<file path="src/rtl/serial_add_arbiter.sv">
// serial_add_arbiter
//   Two requesters share one bit-serial adder. A round-robin arbiter grants
//   one requester in IDLE and captures its operands. The sum is then formed
//   LSB first, one full-adder step per clock, over WIDTH cycles. The result
//   is published with a one-cycle done pulse.
//
// Ports
//   clk_in   : clock, rising edge
//   rst_n    : asynchronous active-low reset
//   req[1:0] : pending request per requester
//   a0,b0    : requester 0 operands (unsigned, WIDTH bits)
//   a1,b1    : requester 1 operands (unsigned, WIDTH bits)
//   ack[1:0] : one-cycle pulse when a requester's operands are captured
//   busy     : high while not IDLE
//   done     : one-cycle pulse, sum/done_id valid
//   done_id  : requester that owns the current result
//   sum      : last completed result (WIDTH+1 bits), held until next done
module serial_add_arbiter #(
  parameter int WIDTH = 10
) (
  input  logic             clk_in,
  input  logic             rst_n,
  input  logic [1:0]       req,
  input  logic [WIDTH-1:0] a0,
  input  logic [WIDTH-1:0] b0,
  input  logic [WIDTH-1:0] a1,
  input  logic [WIDTH-1:0] b1,
  output logic [1:0]       ack,
  output logic             busy,
  output logic             done,
  output logic             done_id,
  output logic [WIDTH:0]   sum
);

  localparam int CNT_W = $clog2(WIDTH + 1);
  localparam logic [CNT_W-1:0] LAST_BIT = CNT_W'(WIDTH - 1);

  typedef enum logic [1:0] {IDLE, SHIFT, DONE} state_t;

  state_t           state_q, state_d;
  logic [WIDTH-1:0] a_sh_q, a_sh_d;
  logic [WIDTH-1:0] b_sh_q, b_sh_d;
  logic [WIDTH-1:0] sum_sh_q, sum_sh_d;
  logic             carry_q, carry_d;
  logic [CNT_W-1:0] cnt_q, cnt_d;
  logic             grant_q, grant_d;
  logic             rr_q, rr_d;
  logic [1:0]       ack_q, ack_d;
  logic             done_q, done_d;
  logic             done_id_q, done_id_d;
  logic [WIDTH:0]   sum_q, sum_d;

  // Returns {carry_out, sum_bit}.
  function automatic logic [1:0] full_add(input logic a, input logic b, input logic c);
    full_add = {(a & b) | (a & c) | (b & c), a ^ b ^ c};
  endfunction

  always_comb begin
    logic       gnt;
    logic [1:0] fa;
    gnt       = 1'b0;
    fa        = 2'b00;
    state_d   = state_q;
    a_sh_d    = a_sh_q;
    b_sh_d    = b_sh_q;
    sum_sh_d  = sum_sh_q;
    carry_d   = carry_q;
    cnt_d     = cnt_q;
    grant_d   = grant_q;
    rr_d      = rr_q;
    ack_d     = 2'b00;
    done_d    = 1'b0;
    done_id_d = done_id_q;
    sum_d     = sum_q;

    case (state_q)
      IDLE: begin
        if (req != 2'b00) begin
          // With both pending the pointer decides; otherwise req[1] is the
          // index of the single requester.
          gnt      = (req == 2'b11) ? rr_q : req[1];
          grant_d  = gnt;
          rr_d     = ~gnt;
          a_sh_d   = gnt ? a1 : a0;
          b_sh_d   = gnt ? b1 : b0;
          sum_sh_d = '0;
          carry_d  = 1'b0;
          cnt_d    = '0;
          ack_d    = gnt ? 2'b10 : 2'b01;
          state_d  = SHIFT;
        end
      end
      SHIFT: begin
        fa       = full_add(a_sh_q[0], b_sh_q[0], carry_q);
        sum_sh_d = {fa[0], sum_sh_q[WIDTH-1:1]};
        a_sh_d   = a_sh_q >> 1;
        b_sh_d   = b_sh_q >> 1;
        carry_d  = fa[1];
        cnt_d    = cnt_q + CNT_W'(1);
        if (cnt_q == LAST_BIT) begin
          // Last bit: fold the final carry and this bit straight into sum
          // rather than waiting another cycle for sum_sh to settle.
          sum_d     = {fa[1], fa[0], sum_sh_q[WIDTH-1:1]};
          done_id_d = grant_q;
          done_d    = 1'b1;
          state_d   = DONE;
        end
      end
      DONE: begin
        state_d = IDLE;
      end
      default: begin
        state_d = IDLE;
      end
    endcase
  end

  always_ff @(posedge clk_in or negedge rst_n) begin
    if (!rst_n) begin
      state_q   <= IDLE;
      a_sh_q    <= '0;
      b_sh_q    <= '0;
      sum_sh_q  <= '0;
      carry_q   <= 1'b0;
      cnt_q     <= '0;
      grant_q   <= 1'b0;
      rr_q      <= 1'b0;
      ack_q     <= 2'b00;
      done_q    <= 1'b0;
      done_id_q <= 1'b0;
      sum_q     <= '0;
    end else begin
      state_q   <= state_d;
      a_sh_q    <= a_sh_d;
      b_sh_q    <= b_sh_d;
      sum_sh_q  <= sum_sh_d;
      carry_q   <= carry_d;
      cnt_q     <= cnt_d;
      grant_q   <= grant_d;
      rr_q      <= rr_d;
      ack_q     <= ack_d;
      done_q    <= done_d;
      done_id_q <= done_id_d;
      sum_q     <= sum_d;
    end
  end

  assign ack     = ack_q;
  assign busy    = (state_q != IDLE);
  assign done    = done_q;
  assign done_id = done_id_q;
  assign sum     = sum_q;

endmodule

</file>
<file path="config.mk">
export PLATFORM = asap7
export DESIGN_NAME = serial_add_arbiter
export DESIGN_NICKNAME = d
export VERILOG_FILES = /design/src/rtl/serial_add_arbiter.sv
export SDC_FILE = /design/constraint.sdc
export NUM_CORES = 1
export LEC_CHECK = 0
export BUFFER_PORTS_ARGS = -buffer_cell BUFx4_ASAP7_75t_R
export CORE_UTILIZATION = 30
export CORNER = BC
export CTS_CLUSTER_SIZE = 8
export DETAILED_ROUTE_END_ITERATION = 8
export MAX_ROUTING_LAYER = M5
export PLACE_DENSITY = 0.48
export SYNTH_ARGS = -nofsm -noshare
export SYNTH_HDL_FRONTEND = slang
export SYNTH_SLANG_ARGS = --single-unit
</file>
<file path="constraint.sdc">
# times in ps, capacitances in fF
create_clock -name clk_in -period 165 [get_ports clk_in]
set_input_delay 24.75 -clock clk_in [delete_from_list [all_inputs] [get_ports clk_in]]
set_output_delay 24.75 -clock clk_in [all_outputs]
set_load 1 [all_outputs]
</file>
==> impl_metrics.yaml, run 1 <==
timing:
  slew_headroom: 0.666
  final-hold-violation-count: 0
  slew_violations: 0
  min_period_ps: 159
  worst_slew_pin_slew_ps: 107
  finalSetupTns_ps: 0
  setup_viol: 0
  min_period_over_period: 0.964
  rsz0062_at_grt: "false"
  skew_ps: 3.27
  clock.fmax_mhz: 6290
power:
  peakVddDrop_v: 0.0173
  p_total_uw: 2250
  leakage_uw: 0.0252
  power.density_nw_per_um2: 44100
synthesis:
  ys_types: 29
  synthFlopType: "DFFASRHQNx1"
  yosys_warnings: 1
  ys_seq_area_frac: 0.523
  synth_cells: 244
  syn_area_um2: 38.4
  synthArstFlopShare: 1.00
  avgSynthCellArea_um2: 0.157
  ys_seq_elements: 53
floorplanning:
  core_area_um2: 125
  fp.dieH_um: 13.3
  die_w_um: 13.3
  row_count: 41
  die-area_um2: 177
  pin_count: 60
  initial_utilization: 0.307
clock_network:
  path_clk_slew_ps: 21
  cts_sinks: 53
  htreeDepth: 2
  clock-root-buffer: "BUFx4"
  clock_latency_ps: 45
  cts_buffer_depth: 2
  cts_tree: "built"
  cts_buffers: 5
final_layout:
  synthToLayoutAreaGrowth_pct: 32.8
  multi_input_area_um2: 15.4
  fin_nets: 415
  layout-drive-gt1-share: 0.324
  diodes: 0
  final_common_cell: "BUFx4"
  fillers: 670
  seqCellArea_um2: 20.1
  mostFrequentLayoutCells: "64 x BUFx4, 53 x DFFASRHQNx1, 53 x TIEHIx1"
setup_path:
  startpoint_type: "flop"
  max_stage_delay_ps: 48
  end_kind: "flop"
  cpMaxStageDelayCell: "DFFASRHQNx1"
  cpLargestDelayFamily: "flip-flops"
  cp_cell_sequence: "BUFx3 > INVx1 > OR4x1 > XOR2x2 > AND2x2"
  cp.buffers_inverters: 2
  crit_fanout: 3
  cp.required_ps: 196
  worstSetupPathType: "reg2reg"
  cp_data_arrival_time_ps: 191
placed_design:
  gp_congestion: 0.540
  dp_hpwl_um: 563
  io_buffers: 59
global_routing:
  grt_use_total: 0.0729
  grt_pass1_vias: 2566
  grt.overflow.total: 0
  grt_max_degree: 54
  grt_pass1_wl_mm: 1.27
routing:
  routed_via_density: 5.88
  via_count: 2658
  drtAntennaViolNets: 0
  wl_per_cell_um: 1.72
  drt-total-wl_um: 779
  initialDrtViolationCount: 73
  drt_pass1_iterations: 2
  drc_errors: 0
run_status:
  outcome: "finished, final reports clean"
run:
  drv_cap: 0
hold_path:
  hold_class: "in2async"
## path summary, 6_finish.rpt
path | start | end | slack (ps) | cells past startpoint
min | rst_n | done$_DFF_PN0_ | 6 | 2
max in group asynchronous | rst_n | b_sh_q[1]$_DFFE_PN0P_ | 131 | 2
min reg2reg | carry_q$_DFFE_PN0P_ | carry_q$_DFFE_PN0P_ | 39 | 1
max reg2reg | state_q[1]$_DFFE_PN0P_ | cnt_q[2]$_DFFE_PN0P_ | 6 | 5
max | state_q[1]$_DFFE_PN0P_ | cnt_q[2]$_DFFE_PN0P_ | 6 | 5
min in group clk_in | b0[4] | b_sh_q[4]$_DFFE_PN0P_ | 9 | 3
## area by class of cell
type | instances | share of cell area
Timing Repair Buffer | 84 | 0.171
Inverter | 29 | 0.0260
Tap cell | 82 | 0.0469
Clock inverter | 1 | 0.00143
Tie cell | 53 | 0.0454
Sequential cell | 53 | 0.394
Multi-Input combinational cell | 144 | 0.301
Clock buffer | 6 | 0.0146
## timing repair
item | CTS | global route
endpoints found under the setup margin | 1 | 21
pin swaps | 0 | 3
cloned | 0 | 1
setup buffers | 2 | 4
gates resized for setup | 1 | 8
hold buffers | 1 | 0
hold endpoints to repair | 10 | 0
## metal layers
| layer | GRT usage | wire (um) | up-vias |
|---|---|---|---|
| M7 | - | 0 | - |
| M5 | 0.0132 | 16 | 0 |
| M4 | 0.0269 | 65 | 23 |
| M3 | 0.104 | 367 | 109 |
| M2 | 0.131 | 330 | 1484 |
| M1 | - | - | 1042 |
| M6 | - | 0 | 0 |
## worst register-to-register path, delay by kind of cell, from the launching register on
family | cells | stage delay [ps]
XOR/XNOR | 1 | 28
buffers and inverters | 2 | 27
flip-flops | 1 | 48
AND/OR/NAND/NOR | 2 | 45
## cells by family after synthesis
family | count (synthesis) | synth area share
AO/OA/AOI/OAI | 91 | 0.266
XOR/XNOR | 1 | 0.00418
adder cells (fa/ha/maj) | 1 | 0.00532
buffers and inverters | 46 | 0.0774
flip-flops | 53 | 0.523
other | 1 | 0.00114
AND/OR/NAND/NOR | 51 | 0.123
## Yosys cell counts (2+ instances only)
cell type	n	area, um2
DFFASRHQNx1	53	20.1
AND3x1	35	3.06
AO21x1	31	2.71
INVx1	28	1.22
OAI22x1	25	3.65
AOI21x1	14	1.63
AO21x2	10	1.02
BUFx2	10	0.729
AND2x2	5	0.437
OA21x2	5	0.510
NAND2x1	4	0.350
AO32x1	2	0.233
BUFx3	2	0.175
BUFx6f	2	0.292
NAND2x2	2	0.292
OA211x2	2	0.233
OAI21x1	2	0.233
## flip-flops by register name (all words and copies together) (netlist names), 2 cells and up
name,flops
sum_sh_q,9
sum,11
cnt_q,4
state_q,2
b_sh_q,10
ack,2
a_sh_q,10
## power by group
group | leakage, uW | switching (uW) | total, uW | internal [uW]
combinational | 0.0186 | 474 | 1050 | 573
clock | 0.000658 | 154 | 272 | 118
sequential | 0.00597 | 181 | 929 | 749
## metrics by stage
stage / worst slack, ps / hold WS (ps) / instance area, um2 / utilization / instances
global route: 1.18 / 6.81 / 51.0 / 0.408 / 452
global placement: 10.2 / 38.7 / 49.2 / 0.394 / 437
detailed placement: 8.26 / 38.6 / 49.2 / 0.394 / 437
CTS: 1.26 / 8.29 / 50.3 / 0.403 / 447
floorplan: 8.38 / 7.85 / 40.7 / - / 296
finish: 5.93 / 6.30 / 51.0 / 0.408 / 452
Power figures use the tool's default switching activity.
==> run 2: changes to the inputs <==
==> constraint.sdc (replaced) <==
# times in ps, capacitances in fF
create_clock -name clk_in -period 150 [get_ports clk_in]
set_input_delay 22.5 -clock clk_in [delete_from_list [all_inputs] [get_ports clk_in]]
set_output_delay 22.5 -clock clk_in [all_outputs]
set_load 1 [all_outputs]
==> impl_metrics.yaml, run 2 (synthesis gave the netlist of run 1 again) <==
setup_path:
  regToRegSetupSlack_ps: -8
  reg2reg_to: "a_sh_q[2]$_DFFE_PN0P_"
  crit_fanout: 8
  cp_data_arrival_time_ps: 190
  critPathCapture: "a_sh_q[2]$_DFFE_PN0P_"
  rr_startpoint: "state_q[0]$_DFFE_PN0P_"
  startpoint_type: "flop"
  worstSetupPathType: "reg2reg"
  reg2regPathDepth: 6
  critPathLaunch: "state_q[0]$_DFFE_PN0P_"
  end_kind: "flop"
  cp.required_ps: 182
run_status:
  violations: "negative setup slack"
  outcome: "finished with violations"
power:
  power.switching_uw: 918
  peakVddDrop_v: 0.0158
  p_clk_frac: 0.105
  p_sw_frac: 0.356
  cellInternalPower_uw: 1660
  sequentialPowerShare: 0.396
  power.density_nw_per_um2: 48700
  power_frac_comb: 0.499
  leakage_uw: 0.0274
placed_design:
  io_buffers: 59
  dp_hpwl_um: 589
  gp_congestion: 0.555
  placed_area_um2: 50.8
timing:
  final-hold-violation-count: 0
  slew_headroom: 0.669
  skew_ps: 2.74
  rsz0062_at_grt: "true"
  slew_violations: 0
  min_period_over_period: 1.05
  setup_slack_ps: -7.86
  min_period_ps: 158
  worst_slew_pin_slew_ps: 106
  finalSetupTns_ps: -131
  setup_viol: 35
  clock.fmax_mhz: 6330
floorplanning:
  pin_count: 60
  core_area_um2: 125
  row_count: 41
  die-area_um2: 177
  fp.dieH_um: 13.3
  initial_utilization: 0.307
  die_w_um: 13.3
final_layout:
  stdcell_area_um2: 52.9
  largest_reg_flops: 11
  fin_nets: 431
  final_common_cell: "BUFx4"
  fillers: 641
  layout-drive-gt1-share: 0.362
  synthToLayoutAreaGrowth_pct: 37.7
  mostFrequentLayoutCells: "63 x BUFx4, 53 x DFFASRHQNx1, 53 x TIEHIx1"
  diodes: 0
global_routing:
  grt_pass1_wl_mm: 1.30
  grt_max_degree: 54
  grt_pass1_vias: 2665
  grt.overflow.total: 0
  grt_use_total: 0.0743
clock_network:
  cts_tree: "built"
  cts_buffers: 5
  htreeDepth: 2
  path_clk_slew_ps: 21
  cts_sinks: 53
  clock-root-buffer: "BUFx4"
  clock_latency_ps: 45
  cts_buffer_depth: 2
routing:
  routed_via_density: 5.67
  wl_per_cell_um: 1.65
  highest_layer: "M5"
  wirelength_m2_um: 333
  via_count: 2659
  initialDrtViolationCount: 64
  drc_errors: 0
  drt-total-wl_um: 772
  drt_pass1_iterations: 2
  drtAntennaViolNets: 0
  wl_m3_um: 369
  dr_wl_m4_um: 53
hold_path:
  hold_class: "in2async"
run:
  drv_cap: 0
[run 2: cell count changes in the layout (fill, tap and decap cells not counted), moves of 2 or more]
cell / before / now
BUFx3: 17 / 24
BUFx4f: 0 / 2
BUFx6f: 6 / 15
BUFx2: 1 / 3
[run 2: per-stage QoR]
| step | power [uW] | utilization | setup WS, ps | hold slack [ps] | instances |
|---|---|---|---|---|---|
| 4_1_cts | 2580 | 0.422 | -7.25 | 6.16 | 468 |
| 3_5_place_dp | 2250 | 0.407 | -2.22 | 38.5 | 453 |
| 6_report | 2580 | 0.423 | -7.86 | 3.19 | 469 |
| 3_3_place_gp | 2240 | 0.407 | -2.01 | 38.4 | 453 |
| 5_1_grt | 2690 | 0.423 | -12.5 | 3.22 | 469 |
| 2_1_floorplan | 1870 | - | -3.10 | 5.60 | 296 |
[run 2: what timing repair did]
action | CTS | global route
pin swaps | 13 | 5
gates resized for setup | 13 | 4
setup endpoints to repair | 30 | 50
hold buffers | 1 | 0
cloned | 0 | 0
hold endpoints to repair | 51 | 0
setup buffers | 7 | 1
[run 2: power by group through the flow]
stage | Clock [uW] | Combinational, uW | Sequential, uW
2_1_floorplan | 0 | 844 | 1030
3_3_place_gp | 0 | 1200 | 1040
3_5_place_dp | 0 | 1210 | 1040
4_1_cts | 279 | 1270 | 1020
5_1_grt | 295 | 1360 | 1040
6_report | 271 | 1290 | 1020
[run 2: critical path, cell delays in order, from the launching register on]
cell	delay, ps
DFFASRHQNx1	47
BUFx3	19
INVx4	7
OA21x2	24
BUFx6f	20
OAI22x1	11
AO21x2	15
[run 2: layout make-up]
type | count | area, um2 | share of cell area
repair buffers | 100 | 10.5 | 0.199
flip-flops and latches | 53 | 20.1 | 0.380
clock inverters | 1 | 0.0875 | 0.00165
tie cells | 53 | 2.32 | 0.0438
inverters | 29 | 1.34 | 0.0254
multi-input cells | 144 | 15.5 | 0.293
clock buffers | 7 | 0.656 | 0.0124
well taps | 82 | 2.39 | 0.0452
[run 2: routing by layer]
metal  GRT usage  up-vias
M1             -     1075
M2         0.135     1456
M3         0.110      107
M4        0.0206       21
M5        0.0137        0
M6             -        0
M7             -        -
[run 2: worst min-delay path by stage]
| stage | start | endpoint | slack, ps |
|---|---|---|---|
| final | rst_n | grant_q$_DFFE_PN0P_ | 3 |
| after global routing | rst_n | done$_DFF_PN0_ | 3 |
| after CTS | b0[2] | b_sh_q[2]$_DFFE_PN0P_ | 6 |
| after detailed placement | sum_sh_q[1]$_DFFE_PN0P_ | sum_sh_q[1]$_DFFE_PN0P_ | 38 |
| after global placement | sum_sh_q[1]$_DFFE_PN0P_ | sum_sh_q[1]$_DFFE_PN0P_ | 38 |
| after floorplan | rst_n | a_sh_q[0]$_DFFE_PN0P_ | 6 |
